`config.mk`:
```
export PLATFORM = ihp-sg13g2
export DESIGN_NAME = sevseg_scan_sequencer
export DESIGN_NICKNAME = d
export VERILOG_FILES = /design/src/rtl/sevseg_pkg.sv /design/src/rtl/sevseg_hex_decoder.sv /design/src/rtl/sevseg_scan_sequencer.sv
export SDC_FILE = /design/constraint.sdc
export NUM_CORES = 1
export LEC_CHECK = 0
export BUFFER_PORTS_ARGS = -buffer_cell sg13g2_buf_2
export CAP_MARGIN = 20
export CORE_MARGIN = 22
export CORE_UTILIZATION = 45
export DETAILED_ROUTE_END_ITERATION = 10
export PLACE_DENSITY = 0.62
export RECOVER_POWER = 25
export SETUP_SLACK_MARGIN = 0.4
export SLEW_MARGIN = 5
export SYNTH_ARGS = -nofsm -noshare
export SYNTH_HDL_FRONTEND = slang
export SYNTH_HIERARCHICAL = 1
export SYNTH_SLANG_ARGS = --single-unit
```
`constraint.sdc`:
```
create_clock -name CLK -period 3.25 [get_ports CLK]
set_clock_uncertainty 0.15 [all_clocks]
set_input_delay 0.4875 -clock CLK [delete_from_list [all_inputs] [get_ports CLK]]
set_output_delay 0.4875 -clock CLK [all_outputs]
set_load 0.02 [all_outputs]
```
`src/rtl/sevseg_pkg.sv`:
```
// rtl/sevseg_pkg.sv - shared types and constants for the seven-segment scan sequencer
package sevseg_pkg;

  typedef enum logic [1:0] {
    ST_IDLE  = 2'd0,
    ST_LOAD  = 2'd1,
    ST_BLANK = 2'd2,
    ST_DRIVE = 2'd3
  } state_t;

  localparam logic [7:0] SEG_BLANK  = 8'hFF;
  localparam logic [3:0] SEL_NONE   = 4'hF;
  localparam int         NUM_DIGITS = 4;

endpackage

```
`src/rtl/sevseg_hex_decoder.sv`:
```
// rtl/sevseg_hex_decoder.sv - combinational hex nibble to active-low {g,f,e,d,c,b,a} segments
module sevseg_hex_decoder (
  input  logic [3:0] i_hex,
  output logic [6:0] o_seg
);

  always_comb begin
    o_seg = 7'h7F;
    case (i_hex)
      4'h0: o_seg = 7'h40;
      4'h1: o_seg = 7'h79;
      4'h2: o_seg = 7'h24;
      4'h3: o_seg = 7'h30;
      4'h4: o_seg = 7'h19;
      4'h5: o_seg = 7'h12;
      4'h6: o_seg = 7'h02;
      4'h7: o_seg = 7'h78;
      4'h8: o_seg = 7'h00;
      4'h9: o_seg = 7'h10;
      4'hA: o_seg = 7'h08;
      4'hB: o_seg = 7'h03;
      4'hC: o_seg = 7'h46;
      4'hD: o_seg = 7'h21;
      4'hE: o_seg = 7'h06;
      4'hF: o_seg = 7'h0E;
      default: o_seg = 7'h7F;
    endcase
  end

endmodule

```
`src/rtl/sevseg_scan_sequencer.sv`:
```
// rtl/sevseg_scan_sequencer.sv - 4-digit seven-segment scan: per-frame snapshot, blank then drive each digit
// Optional PWM dimming via BRIGHTNESS when SEVSEG_DIM_EN is defined.
module sevseg_scan_sequencer
  import sevseg_pkg::*;
#(
  parameter int DIGIT_PERIOD = 100000,
  parameter int BLANK_CYCLES = 500
) (
  input  logic       CLK,
  input  logic       RESET,
  input  logic       EN,
  input  logic [7:0] DIGITS_LO,
  input  logic [7:0] DIGITS_HI,
  input  logic [3:0] DOTS,
`ifdef SEVSEG_DIM_EN
  input  logic [3:0] BRIGHTNESS,
`endif
  output logic [3:0] SEG_SELECT,
  output logic [7:0] DEC_OUT,
  output logic       FRAME_DONE
);

  localparam int TW = (DIGIT_PERIOD > 2) ? $clog2(DIGIT_PERIOD) : 1;
  localparam logic [TW-1:0] BLANK_LOAD = TW'(BLANK_CYCLES - 1);
  localparam logic [TW-1:0] DRIVE_LOAD = TW'(DIGIT_PERIOD - BLANK_CYCLES - 1);
  localparam logic [1:0]    LAST_IDX   = 2'(NUM_DIGITS - 1);

  if (BLANK_CYCLES < 1 || BLANK_CYCLES >= DIGIT_PERIOD) begin : g_bad_params
    $error("sevseg_scan_sequencer: need 1 <= BLANK_CYCLES < DIGIT_PERIOD");
  end

  state_t          r_state, w_state_next;
  logic [1:0]      r_idx, w_idx_next;
  logic [TW-1:0]   r_timer, w_timer_next;
  logic [15:0]     r_digits;
  logic [3:0]      r_dots;
  logic [3:0]      r_sel, w_sel_next;
  logic [7:0]      r_dec, w_dec_next;
  logic            r_done, w_done_next;
  logic            w_load_shadow;
  logic [3:0]      w_nibble;
  logic [6:0]      w_seg;

`ifdef SEVSEG_DIM_EN
  logic [3:0]      r_bright;
  logic [3:0]      r_pwm, w_pwm_next;

  assign w_pwm_next = (r_state == ST_DRIVE) ? r_pwm + 4'd1 : 4'd0;
`endif

  assign w_nibble = r_digits[{r_idx, 2'b00} +: 4];

  sevseg_hex_decoder u_decoder (
    .i_hex (w_nibble),
    .o_seg (w_seg)
  );

  // Timer holds remaining cycles minus one; reloaded whenever a timed state is entered.
  always_comb begin
    w_state_next  = r_state;
    w_idx_next    = r_idx;
    w_timer_next  = r_timer;
    w_done_next   = 1'b0;
    w_load_shadow = 1'b0;
    if (!EN) begin
      w_state_next = ST_IDLE;
    end else begin
      case (r_state)
        ST_IDLE: w_state_next = ST_LOAD;
        ST_LOAD: begin
          w_state_next  = ST_BLANK;
          w_timer_next  = BLANK_LOAD;
          w_idx_next    = 2'd0;
          w_load_shadow = 1'b1;
        end
        ST_BLANK: begin
          if (r_timer == '0) begin
            w_state_next = ST_DRIVE;
            w_timer_next = DRIVE_LOAD;
          end else begin
            w_timer_next = r_timer - 1'b1;
          end
        end
        ST_DRIVE: begin
          if (r_timer == '0) begin
            w_timer_next = BLANK_LOAD;
            if (r_idx == LAST_IDX) begin
              w_state_next = ST_LOAD;
              w_done_next  = 1'b1;
            end else begin
              w_state_next = ST_BLANK;
              w_idx_next   = r_idx + 2'd1;
            end
          end else begin
            w_timer_next = r_timer - 1'b1;
          end
        end
        default: w_state_next = ST_IDLE;
      endcase
    end
  end

  // Outputs are computed from the state being entered so the pins line up with the state register.
  always_comb begin
    w_sel_next = SEL_NONE;
    w_dec_next = SEG_BLANK;
    if (w_state_next == ST_DRIVE) begin
      w_sel_next = ~(4'b0001 << r_idx);
      w_dec_next = {~r_dots[r_idx], w_seg};
`ifdef SEVSEG_DIM_EN
      if (w_pwm_next > r_bright) begin
        w_dec_next = SEG_BLANK;
      end
`endif
    end
  end

  always_ff @(posedge CLK or negedge RESET) begin
    if (!RESET) begin
      r_state  <= ST_IDLE;
      r_idx    <= 2'd0;
      r_timer  <= '0;
      r_digits <= 16'h0000;
      r_dots   <= 4'h0;
      r_sel    <= SEL_NONE;
      r_dec    <= SEG_BLANK;
      r_done   <= 1'b0;
    end else begin
      r_state <= w_state_next;
      r_idx   <= w_idx_next;
      r_timer <= w_timer_next;
      r_sel   <= w_sel_next;
      r_dec   <= w_dec_next;
      r_done  <= w_done_next;
      if (w_load_shadow) begin
        r_digits <= {DIGITS_HI, DIGITS_LO};
        r_dots   <= DOTS;
      end
    end
  end

`ifdef SEVSEG_DIM_EN
  always_ff @(posedge CLK or negedge RESET) begin
    if (!RESET) begin
      r_bright <= 4'h0;
      r_pwm    <= 4'h0;
    end else begin
      r_pwm <= w_pwm_next;
      if (w_load_shadow) begin
        r_bright <= BRIGHTNESS;
      end
    end
  end
`endif

  assign SEG_SELECT = r_sel;
  assign DEC_OUT    = r_dec;
  assign FRAME_DONE = r_done;

endmodule

```
==> Word-level counts from Yosys, hierarchy flattened <==
Memory sizes are Yosys's and may differ from the RTL's.
Index checks and enable logic that the tools add are counted.
{ "word_totals": {"reg_bits": 54, "rom_bits": 112, "inputBits": 23, "out_inout_bits": 13, "word_cells": 50, "mem_count": 1} }
{ "memory_table": {"columns": ["memory", "words", "word_bits", "read_ports", "rd_clocked_by_memory_dff", "write_ports", "line_no", "text"], "rows": [
  ["(name not given)", 16, 7, 1, 0, 0, "sevseg_hex_decoder.sv:9", "case (i_hex)"]
]} }
{ "classes": {"add_sub_neg": 2, "magnitude_cmp": 1, "n_eq_ne": 7, "shifts": 2, "n_mux": 21, "bitwise": 2, "reduce_logical": 6} }
{ "ops": {"columns": ["cell", "n"], "rows": [
  ["17-bit one-hot mux with 3 select lines", 1],
  ["17-bit 2-to-1 mux", 2],
  ["17-bit zero test", 1],
  ["17-bit by 1-bit subtractor with 17-bit output (second input constant)", 1],
  ["16-bit by 5-bit indexed part select with 4-bit output", 1],
  ["2-bit 2-to-1 mux", 6],
  ["2-bit equality test (second input constant)", 4],
  ["8-bit 2-to-1 mux", 1],
  ["2-bit one-hot mux with 4 select lines", 1],
  ["1-bit 2-to-1 mux", 7],
  ["4-bit 2-to-1 mux", 1],
  ["2-bit inequality test (second input constant)", 2],
  ["4-bit NOT", 1],
  ["2-bit one-hot mux with 2 select lines", 1],
  ["4-bit AND reduction", 1],
  ["1-bit by 2-bit << shifter with 4-bit output (first input constant)", 1],
  ["2-bit by 3-bit less-than comparator with 1-bit output (second input constant)", 1],
  ["3-bit nonzero test", 1],
  ["2-bit by 1-bit adder with 2-bit output (second input constant)", 1],
  ["1-bit binary-select mux with 2-bit select", 1],
  ["2-bit by 1-bit equality test with 1-bit output (second input constant)", 1],
  ["2-bit zero test", 1],
  ["2-bit AND reduction", 1],
  ["2-bit nonzero test", 1],
  ["1-bit NOT", 1]
]} }

==> Depth between registers and ports, before layout <==
Gate-level depths: netlist of the first run.
{ "logic_depth": {"ltp_word": 7, "ltp_mapped": 8, "mapped_depth_nobuf": 6} }

==> Cells and area by module <==
Netlist of the first run, hierarchy kept.
{ "by_module_without_submodules": {"columns": ["mod", "n_inst", "cells_each", "area_per_inst_um2", "seq_area_each_um2"], "rows": [
  ["sevseg_scan_sequencer", 1, 258, 4855.0, 2645.4],
  ["sevseg_hex_decoder", 1, 35, 359.2, 0.0]
]} }

==> Least setup slack after synthesis of the first run <==
No wires, ideal clock.
{ "synth_path": {"path_kind": "register to register", "from": "reg r_idx[1]", "to": "reg r_dec[0] (netlist: DEC_OUT[0])", "setup_time_ns": 0.128, "arrival_ns": 1.246, "setup_slack_ns": 1.726, "stages_incl_launch_ff": 9, "path_buffers": 2, "synth_period_minus_slack_ns": 1.524, "path_cell_list": "dfrbpq_1 -> buf_1 -> mux4_1 -> buf_16 -> nand2b_2 -> or3_1 -> nand3_1 -> or2_1 -> a21oi_1"} }
{ "synth_rtl": {"columns": ["item", "line_no", "text"], "rows": [
  ["from (decl)", "sevseg_scan_sequencer.sv:33", "logic [1:0] r_idx, w_idx_next;"],
  ["from (signal assigned)", "sevseg_scan_sequencer.sv:130", "r_idx <= w_idx_next;"],
  ["16-bit by 5-bit indexed part select with 4-bit output", "sevseg_scan_sequencer.sv:51", "assign w_nibble = r_digits[{r_idx, 2'b00} +: 4];"],
  ["via w_nibble[3]", "sevseg_scan_sequencer.sv:41", "logic [3:0] w_nibble;"],
  ["memory 16 x 7 bit", null, null],
  ["via w_seg[0]", "sevseg_scan_sequencer.sv:42", "logic [6:0] w_seg;"],
  ["8-bit 2-to-1 mux", "sevseg_scan_sequencer.sv:107", "if (w_state_next == ST_DRIVE) begin"],
  ["to (signal assigned)", "sevseg_scan_sequencer.sv:133", "r_dec <= w_dec_next;"],
  ["to (decl)", "sevseg_scan_sequencer.sv:38", "logic [7:0] r_dec, w_dec_next;"]
]} }
The timed path passes the listed nets, and every way through them passes these cells.
A chain may end at the register's enable or synchronous reset.

==> Worst setup path after layout of the first run <==
{ "layout_path": {"from": "reg r_timer[9]", "to": "reg r_dec[4] (netlist: DEC_OUT[4])"} }
{ "layout_via": {"elab_chain_cells": 6} }
{ "layout_lines": {"columns": ["item", "line_no", "text"], "rows": [
  ["from (decl)", "sevseg_scan_sequencer.sv:34", "logic [TW-1:0] r_timer, w_timer_next;"],
  ["from (signal assigned)", "sevseg_scan_sequencer.sv:131", "r_timer <= w_timer_next;"],
  ["17-bit zero test (*)", "sevseg_scan_sequencer.sv:77, sevseg_scan_sequencer.sv:85", null],
  ["2-bit 2-to-1 mux (on tied branches)", "sevseg_scan_sequencer.sv:85, sevseg_scan_sequencer.sv:77", null],
  ["2-bit one-hot mux with 4 select lines (*)", "sevseg_scan_sequencer.sv:68", "case (r_state)"],
  ["2-bit 2-to-1 mux (*)", "sevseg_scan_sequencer.sv:65", "if (!EN) begin"],
  ["2-bit equality test (*)", "sevseg_scan_sequencer.sv:107", null],
  ["8-bit 2-to-1 mux (*)", "sevseg_scan_sequencer.sv:107", null]
]} }
Mark *: on every way between the ends. The rest lies on a longest branch, timed or not.

==> summary.md, run 1 <==
| Metric | Value |
|---|---|
| Final worst path period share | `0.536` |
| Vias | `2206` |
| Die area | `23000 um2` |
| Tap cells | `0` |
| DR iter-0 viols | `79` |
| Starting Density | `0.458` |
| Mapped Area | `5210 um2` |
| Number of H-tree levels | `3` |
| WL Metal2 | `4150 um` |
| Final setup vio count | `0` |
| GRT Total Usage | `0.0510` |
| Reg clk slew, reported paths | `0.05 ns` |
| Worst Path Max Fanout | `8` |
| Clk sinks | `54` |
| Sum of buffers and inverters on the critical path | `1` |
| Core area | `11400 um2` |
| R2R Setup Slk | `1.51 ns` |
| Delay-heaviest family, CP | `simple AND/OR/NAND/NOR gates` |
| First-pass GRT wire length | `13700 um` |
| Critical path class | `flop to flop` |
| Max-cap violation count | `0` |
| Register area share after synthesis | `0.507` |
| N_diodes | `0` |
| Yosys Warn Count | `4` |
| Synth cell types | `31` |
| Most frequent cells in the layout | `dfrbpq_1 (54), buf_2 (34), inv_1 (27), buf_1 (27), o21ai_1 (25)` |
| Mapped Cells | `293` |
| Fin nets | `369` |
| Max-fanout violation count | `0` |
| Drt first pass iters | `4` |
| Vias in the first global route | `2300` |
| Min-Delay Path Class | `flop to flop` |
| Initial antenna violation count | `0` |
| Final setup TNS | `0 ns` |
| Clk buf depth | `2` |
| Worst-path cell chain | `nor3_1 > nand3_1 > o21ai_1 > buf_1 > a21oi_1` |
| Metal3 wire length | `4060 um` |
| GPL Wtd Cong | `0.507` |
| CTS root buf | `buf_4` |
| P per Cell Area | `298 nW/um2` |
| Commonest non-fill, non-tap cell in the layout | `dfrbpq_1` |
| Drt total wl | `8350 um` |
| Pins Over Slew Limit | `0` |
| CTS tree | `built` |
| Detailed Place HPWL | `6500 um` |
| CTS Hold Buffers Added | `0` |
| Register area | `2650 um2` |
| Worst relative slew slack | `0.856` |
| Syn avg cell area | `17.8 um2` |
| Unrepaired setup endpoints after global routing | `false` |
| Crit-path slowest cell | `nand3_1` |
| Area growth syn-to-layout | `8.63%` |
| Final Critical Period | `1.74 ns` |
| Metal4 Routed Length | `139 um` |
| Worst Setup End Kind | `flop` |
| Vias/cell | `6.38` |
| # rows | `28` |
| Ports | `36` |
| Final antenna-violating net count | `0` |
| Critical Path Max Stage Delay | `0.40 ns` |
| Peak supply drop | `0.00271 V` |
| Multi-input gate area | `2240 um2` |
| CP Data Required Time | `3.20 ns` |
| Syn nets | `316` |
| Layout cell share with drive strength beyond 1 | `0.142` |
| Die width | `152 um` |
| Die Span Y | `152 um` |
| CTS resizes | `0` |
| DRC Markers | `0` |
| Least-Margin Pin Slew | `0.362 ns` |
| Post-route cell area | `5660 um2` |
| Synth Register Bits | `54` |
| Largest net degree at the start of global routing | `9` |
| Grt ovf | `0` |
| Static Leak | `0.381 uW` |
| Number of setup buffers added after CTS | `0` |
| Fillers | `669` |
| Critical Path AT | `1.70 ns` |
| Input/output buffers | `35` |
| Worst-skew pair later-pin latency | `0.23 ns` |
| Outcome | `finished clean` |
| Cts bufs inserted | `9` |
| Fin. Hold Viols | `0` |
| Wire length per cell | `24.1 um` |
| Placed cell area | `5520 um2` |
| Max Fclk | `574 MHz` |
| Worst setup SP type | `flop` |
## logic make-up after synthesis
| kind of cell | share of synthesized area |
|---|---|
| buffers and inverters | 0.0637 |
| AND/OR/NAND/NOR | 0.202 |
| multiplexers | 0.117 |
| flip-flops | 0.507 |
| AO/OA/AOI/OAI | 0.110 |
## where the power goes
group          switching (uW)  internal [uW]
Clock                     132            104
Combinational             168            150
Sequential               63.3           1070
Total                     363           1320
## routing by layer
metal,track usage,vias to the layer above,part of all wire
Metal5,0,-,0
Metal4,0,0,0.017
Metal1,-,1192,-
Metal2,0.123,985,0.50
Metal3,0.0855,29,0.49
## cell usage after synthesis (all sizes together)
| cell type | instances | area, um2 |
|---|---|---|
| nand3b | 2 | 25.4 |
| or3 | 9 | 114 |
| a221oi | 2 | 29.0 |
| buf | 19 | 196 |
| dfrbpq | 54 | 2650 |
| nand2b | 4 | 41.7 |
| mux4 | 5 | 191 |
| nor4 | 9 | 120 |
| nor2b | 1 | 9.07 |
| mux2 | 23 | 417 |
| a21oi | 22 | 200 |
| nor2 | 17 | 127 |
| inv | 25 | 136 |
| nand4 | 6 | 65.3 |
| nand3 | 9 | 81.6 |
| or2 | 17 | 156 |
| o21ai | 25 | 227 |
| or4 | 4 | 58.1 |
| nor3 | 9 | 88.9 |
| nand2 | 14 | 102 |
| and2 | 3 | 27.2 |
| a22oi | 11 | 119 |
| and3 | 3 | 38.1 |
## final timing paths
path                                to  cells past startpoint         from
hold / removal             r_digits[1]                      1  r_digits[1]
min in group asynchronous   r_timer[5]                      1        RESET
setup / recovery            DEC_OUT[4]                      5   r_timer[9]
setup reg to reg            DEC_OUT[4]                      5   r_timer[9]
hold reg to reg            r_digits[1]                      1  r_digits[1]
max in group asynchronous   r_timer[1]                      3        RESET
## cell type report
class,instances,share of cell area
inverter,25,0.0240
timing repair buffer,61,0.0890
clock buffer,9,0.0231
clock inverter,2,0.00192
multi-input combinational,195,0.395
sequential,54,0.467
## registers in the layout (all words and copies together) (netlist names)
register    count
SEG_SELECT      4
FRAME_DONE      1
r_dots          4
r_digits       16
DEC_OUT         8
r_state         2
r_timer        17
r_idx           2
## metrics by stage
| step | util | instances | total power [uW] | worst slack, ns | hold WS [ns] |
|---|---|---|---|---|---|
| floorplan | - | 293 | 1390 | 1.73 | 0.135 |
| detailed placement | 0.485 | 335 | 1460 | 1.54 | 0.161 |
| CTS | 0.498 | 346 | 1700 | 1.54 | 0.174 |
| finish | 0.498 | 346 | 1690 | 1.51 | 0.170 |
| global placement | 0.485 | 335 | 1460 | 1.52 | 0.154 |
| global route | 0.498 | 346 | 1770 | 1.37 | 0.183 |
Note: power is estimated with default switching activity, not from simulation.
==> run 2: changes to the inputs <==
clock period = 1.8 ns   (was 3.25 ns; I/O delays follow)
==> run 2 against run 1 <==
Net effect: critical path depth rose by 2; critical endpoint is now DEC_OUT[0]; total power rose by 86%; register-to-register slack got worse by 1.1 ns; hold slack got worse by 0.099 ns; wire length rose by 6.8%; highest routed layer is now Metal5; non-clock buffer count rose by 24; die area did not move; final area rose by 5.5%; sequential cell count did not move; largest cell class unchanged.
==> summary.md, run 2 (same netlist as run 1, synthesis figures left out) <==
| Metric | Value |
|---|---|
| Outcome | `finished clean` |
| Die area | `23000 um2 (unchanged)` |
| Most frequent cells in the layout | `dfrbpq_1 (50), buf_2 (39), buf_1 (38)` |
| Pins Over Slew Limit | `0 (unchanged)` |
| Metal3 wire length | `4150 um (+2.1%)` |
| Ports | `36 (unchanged)` |
| # rows | `28 (unchanged)` |
| Max Fclk | `736 MHz (+28%)` |
| Final setup TNS | `0 ns (unchanged)` |
| Reg clk slew, reported paths | `0.05 ns (about the same)` |
| Critical Path AT | `1.33 ns (-0.37 ns)` |
| Drt total wl | `8920 um (+6.8%)` |
| Worst setup SP type | `flop` |
| Max-cap violation count | `0 (unchanged)` |
| Tap cells | `0 (unchanged)` |
| Worst reg2reg endpoint | `DEC_OUT[0]` |
| Input/output buffers | `35 (unchanged)` |
| CTS Hold Buffers Added | `0 (unchanged)` |
| Most used cell, CP | `nand3_1` |
| WL Metal2 | `4650 um (+12%)` |
| Final setup vio count | `0 (unchanged)` |
| Cts bufs inserted | `9 (unchanged)` |
| CP Capture Point | `DEC_OUT[0]` |
| Multi-input gate area | `2290 um2 (+2.3%)` |
| Layout cell share with drive strength beyond 1 | `0.211 (+0.0692)` |
| Critical path class | `flop to flop` |
| Final worst path period share | `0.755 (+0.219)` |
| CTS root buf | `buf_4` |
| Crit-path slowest cell | `mux4_1` |
| Area growth syn-to-layout | `14.6%` |
| Drt first pass iters | `4 (unchanged)` |
| Worst Path Max Fanout | `6 (-2)` |
| Worst-path cell chain | `mux4_1 > buf_8 > nand2b_1 > nand3_1 > nand3_1 > or2_1 > a21oi_2` |
| Least-Margin Pin Slew | `0.253 ns (-0.108 ns)` |
| CP Data Required Time | `1.77 ns (-1.43 ns)` |
| Fin nets | `393 (+6.5%)` |
| DRC Markers | `0 (unchanged)` |
| Vias in the first global route | `2304 (+0.17%)` |
| Reg2Reg Depth | `7 (+2)` |
| Commonest non-fill, non-tap cell in the layout | `dfrbpq_1` |
| Vias/cell | `6.23 (-2.3%)` |
| Number of flip-flops in the largest register | `17 (unchanged)` |
| Detailed Place HPWL | `6740 um (+3.8%)` |
| Die Span Y | `152 um (unchanged)` |
| Final core utilization | `0.525 (+0.0273)` |
| GRT Total Usage | `0.0529 (+0.00193)` |
| Vias | `2305 (+4.5%)` |
| Largest reg by FF count | `r_timer` |
| Fillers | `668 (-0.15%)` |
| R2R Setup Slk | `0.44 ns (-1.07 ns)` |
| CTS tree | `built` |
| Critical Path Max Stage Delay | `0.34 ns (-0.06 ns)` |
| Worst-skew pair later-pin latency | `0.24 ns (about the same)` |
| Final Critical Period | `1.36 ns (-0.383 ns)` |
| DR iter-0 viols | `93 (+18%)` |
| Hold_ws | `0.0713 ns (-0.0990 ns)` |
| Metal4 Routed Length | `116 um (-17%)` |
| P per Cell Area | `526 nW/um2 (+77%)` |
| Worst Setup End Kind | `flop` |
| Number of H-tree levels | `3 (unchanged)` |
| Largest net degree at the start of global routing | `9 (unchanged)` |
| Core area | `11400 um2 (unchanged)` |
| Min-Delay Path Class | `input pin to flop` |
| Wire length per cell | `24.1 um (-0.15%)` |
| Worst relative slew slack | `0.899 (+0.0433)` |
| Clk buf depth | `2 (unchanged)` |
| GPL Wtd Cong | `0.499 (-1.5%)` |
| Register area | `2650 um2 (+0.27%)` |
| First-pass GRT wire length | `14100 um (+2.5%)` |
| Final antenna-violating net count | `0 (unchanged)` |
| Clk sinks | `54 (unchanged)` |
| Starting Density | `0.458 (unchanged)` |
| Die width | `152 um (unchanged)` |
| Initial antenna violation count | `0 (unchanged)` |
| Unrepaired setup endpoints after global routing | `true` |
| Fin. Hold Viols | `0 (unchanged)` |
| Peak supply drop | `0.00630 V (+130%)` |
| Reg2reg start | `r_idx[1]` |
| Static Leak | `0.364 uW (-4.5%)` |
| N_diodes | `0 (unchanged)` |
| Max-fanout violation count | `0 (unchanged)` |
| Grt ovf | `0 (unchanged)` |
| CP startpoint | `r_idx[1]` |
## run 2: changes by cell type in the layout (fill, tap and decap cells not counted), moves of 2 or more
cell,previous run,this run
a21oi_1,22,19
a21oi_2,0,3
buf_1,27,38
buf_2,34,39
buf_4,9,16
dfrbpq_1,54,50
dfrbpq_2,0,4
nor2_1,16,14
nor2_2,1,3
## run 2: layout make-up
| type | instances | share of cell area |
|---|---|---|
| clock buffer | 9 | 0.0219 |
| clock inverter | 2 | 0.00182 |
| inverter | 25 | 0.0231 |
| multi-input combinational | 195 | 0.383 |
| sequential | 54 | 0.444 |
| timing repair buffer | 85 | 0.126 |
## run 2: power by group
group / switching, uW / internal (uW)
clock: 245 / 188
combinational: 328 / 334
sequential: 112 / 1930
total: 686 / 2450
## run 2: stage by stage
step / cells / cell area, um2 / worst slack (ns) / power [uW]
after floorplan: 293 / 5220 / 0.410 / 2520
after global placement: 340 / 5570 / 0.336 / 2640
after detailed placement: 340 / 5570 / 0.300 / 2650
after CTS: 358 / 5780 / 0.403 / 3090
after global routing: 370 / 5970 / 0.359 / 3280
final: 370 / 5970 / 0.441 / 3140
## run 2: layer usage
layer | up-vias | GRT usage | part of all wire
Metal1 | 1238 | - | -
Metal2 | 1033 | 0.129 | 0.52
Metal5 | - | 0 | 0.00011
Metal4 | 2 | 0 | 0.013
Metal3 | 32 | 0.0875 | 0.47
## run 2: worst min path at each step
stage	start	end	slack [ns]	depth (start not counted)
after global placement	r_timer[4]	r_timer[4]	0.15	2
after CTS	DIGITS_LO[1]	r_digits[1]	0.06	2
after detailed placement	r_timer[4]	r_timer[4]	0.16	2
final	DIGITS_LO[1]	r_digits[1]	0.07	2
after floorplan	r_timer[4]	r_timer[4]	0.14	2
after global routing	DIGITS_LO[2]	r_digits[2]	0.05	2
## run 2: critical path: cells and delay by family (launching register included)
kind                   cells  cell delay (ns)
multiplexers               1             0.34
AND/OR/NAND/NOR            4             0.33
flip-flops                 1             0.27
buffers and inverters      1             0.11
AO/OA/AOI/OAI              1             0.05
## run 2: timing repair
item                       CTS  global route
resized for setup            2            22
setup endpoints to repair   11            41
pin swaps                    6             7
setup buffers                7            12
==> run 3: changes to the inputs <==
clock period = 1.4 ns   (was 1.8 ns; I/O delays follow)
==> run 3 against run 2 <==
Net effect: die area stayed put; final area is 19% higher; clock-buffer cell count is 5 higher; highest routed layer unchanged; largest cell class unchanged; register-to-register slack worse by 0.43 ns.
==> summary.md, run 3 (same netlist as run 1, synthesis figures left out) <==
| Metric | Value |
|---|---|
| Outcome | `finished clean` |
| Die Span Y | `152 um (unchanged)` |
| Max-cap violation count | `0 (unchanged)` |
| Clock network power share | `0.143 (+0.005)` |
| Fin nets | `456 (+16%)` |
| # rows | `28 (unchanged)` |
| Cts bufs inserted | `9 (unchanged)` |
| Max-fanout violation count | `0 (unchanged)` |
| Final antenna-violating net count | `0 (unchanged)` |
| Max Fclk | `718 MHz (-2.5%)` |
| Wire length per cell | `24.3 um (+0.68%)` |
| Worst-skew pair later-pin latency | `0.24 ns (about the same)` |
| Drt first pass iters | `4 (unchanged)` |
| CTS tree | `built` |
| CP startpoint | `r_idx[1]` |
| Reg2reg start | `r_idx[1]` |
| P per Cell Area | `618 nW/um2 (+18%)` |
| GPL Wtd Cong | `0.495 (-0.86%)` |
| Number of flip-flops in the largest register | `17 (unchanged)` |
| Clk buf depth | `2 (unchanged)` |
| Vias in the first global route | `2708 (+18%)` |
| DR iter-0 viols | `159 (+71%)` |
| CTS root buf | `buf_4` |
| Largest net degree at the start of global routing | `9 (unchanged)` |
| Area growth syn-to-layout | `36.1%` |
| Vias | `2692 (+17%)` |
| Layout cell share with drive strength beyond 1 | `0.263 (+0.0517)` |
| Peak supply drop | `0.00586 V (-7.0%)` |
| Grt ovf | `0 (unchanged)` |
| Internal power | `3370 uW (+37%)` |
| Die width | `152 um (unchanged)` |
| Worst Path Max Fanout | `5 (-1)` |
| Final setup vio count | `0 (unchanged)` |
| Reg clk slew, reported paths | `0.06 ns (about the same)` |
| Input/output buffers | `35 (unchanged)` |
| Vias/cell | `6.15 (-1.3%)` |
| Critical Path AT | `1.36 ns (+0.03 ns)` |
| Commonest non-fill, non-tap cell in the layout | `buf_1` |
| Detailed Place HPWL | `7130 um (+5.7%)` |
| Hold_ws | `0.120 ns (+0.0484 ns)` |
| Drt total wl | `10600 um (+19%)` |
| Switch share | `0.233 (+0.0145)` |
| Critical path class | `flop to flop` |
| N_diodes | `0 (unchanged)` |
| Fin. Hold Viols | `0 (unchanged)` |
| Finished Layout Cells | `438 (+18%)` |
| Reg power frac | `0.594 (-0.057)` |
| Static Leak | `0.322 uW (-11%)` |
| Largest reg by FF count | `r_timer` |
| P_sw | `1020 uW (+49%)` |
| Core area | `11400 um2 (unchanged)` |
| Die area | `23000 um2 (unchanged)` |
| Worst setup SP type | `flop` |
| Placed Cells | `368 (+8.2%)` |
| Comb power frac | `0.263 (+0.052)` |
| Number of H-tree levels | `3 (unchanged)` |
| Pins Over Slew Limit | `0 (unchanged)` |
| Worst relative slew slack | `0.890 (-0.00862)` |
| First-pass GRT wire length | `16300 um (+15%)` |
| Unrepaired setup endpoints after global routing | `true` |
| Initial antenna violation count | `0 (unchanged)` |
| Most frequent cells in the layout | `buf_1 (61), buf_2 (50), dfrbpq_1 (44)` |
| Reg2Reg Depth | `7 (unchanged)` |
| CP Data Required Time | `1.37 ns (-0.40 ns)` |
| Tap cells | `0 (unchanged)` |
| Worst reg2reg endpoint | `DEC_OUT[0]` |
| R2R Setup Slk | `0.007 ns (-0.43 ns)` |
| Ports | `36 (unchanged)` |
| Clk sinks | `54 (unchanged)` |
| Final worst path period share | `0.995 (+0.240)` |
| GRT Total Usage | `0.0608 (+0.00792)` |
| Final Critical Period | `1.39 ns (+0.0348 ns)` |
| DRC Markers | `0 (unchanged)` |
| Starting Density | `0.458 (unchanged)` |
| Min-Delay Path Class | `input pin to async pin` |
| Least-Margin Pin Slew | `0.275 ns (+0.0216 ns)` |
| Worst Setup End Kind | `flop` |
==> run 3: changes by cell type in the layout (fill, tap and decap cells not counted), moves of 6 or more <==
| cell | delta |
|---|---|
| buf_8 | +14 |
| dfrbpq_1 | -6 |
| dlygate4sd3_1 | +20 |
| dfrbpq_2 | +6 |
| buf_1 | +23 |
| a21oi_1 | -6 |
| buf_2 | +11 |
| a21oi_2 | +6 |
==> run 3: repair_timing <==
action | CTS | global route
endpoints found under the hold margin | 9 | 11
pin swaps | 38 | 21
setup endpoints to repair | 54 | 53
hold buffers | 9 | 11
setup buffers | 19 | 15
resized for setup | 39 | 35
==> run 3: power groups by stage <==
stage	Clock (uW)	Sequential, uW	Combinational (uW)
after global routing	706	2630	1260
final	627	2610	1160
after global placement	0	2630	858
after CTS	642	2610	976
after floorplan	0	2610	661
after detailed placement	0	2630	876
==> run 3: area by class of cell <==
type                       count  area, um2
fill                         571       4280
sequential                    54       2660
multi-input combinational    195       2350
timing repair buffer         148       1770
clock buffer                  14        167
inverter                      25        136
clock inverter                 2       10.9
==> run 3: per-stage QoR <==
stage          power [uW]  worst slack [ns]  cell area (um2)  TNS, ns  utilization
3_5_place_dp         3510            0.0259             5850        0        0.514
5_1_grt              4600           -0.0676             7100   -0.177        0.624
2_1_floorplan        3270            0.0754             5320        0            -
3_3_place_gp         3490            0.0501             5850        0        0.514
6_report             4390           0.00661             7100        0        0.624
4_1_cts              4230            0.0568             6500        0        0.571
==> run 3: per-layer routing <==
metal / wire length, um / vias up / GRT usage
Metal5: 8 / - / 0
Metal4: 350 / 2 / 0
Metal3: 4690 / 65 / 0.0991
Metal2: 5590 / 1248 / 0.150
Metal1: - / 1377 / -
==> run 3: how the worst max path moves through the flow <==
stage | endpoint | slack, ns | depth (start not counted)
2_1_floorplan | DEC_OUT[0] | 0.08 | 8
3_3_place_gp | DEC_OUT[6] | 0.05 | 6
3_5_place_dp | DEC_OUT[5] | 0.03 | 6
4_1_cts | DEC_OUT[3] | 0.06 | 6
5_1_grt | DEC_OUT[0] | -0.07 | 7
6_report | DEC_OUT[0] | 0.007 | 7
==> run 3: critical path: stages (launching register included) <==
cell      delay, ns
dfrbpq_2       0.26
mux4_1         0.30
nand2b_2       0.15
buf_2          0.10
nand3_1        0.05
nand3_1        0.08
or2_1          0.13
a21oi_2        0.06
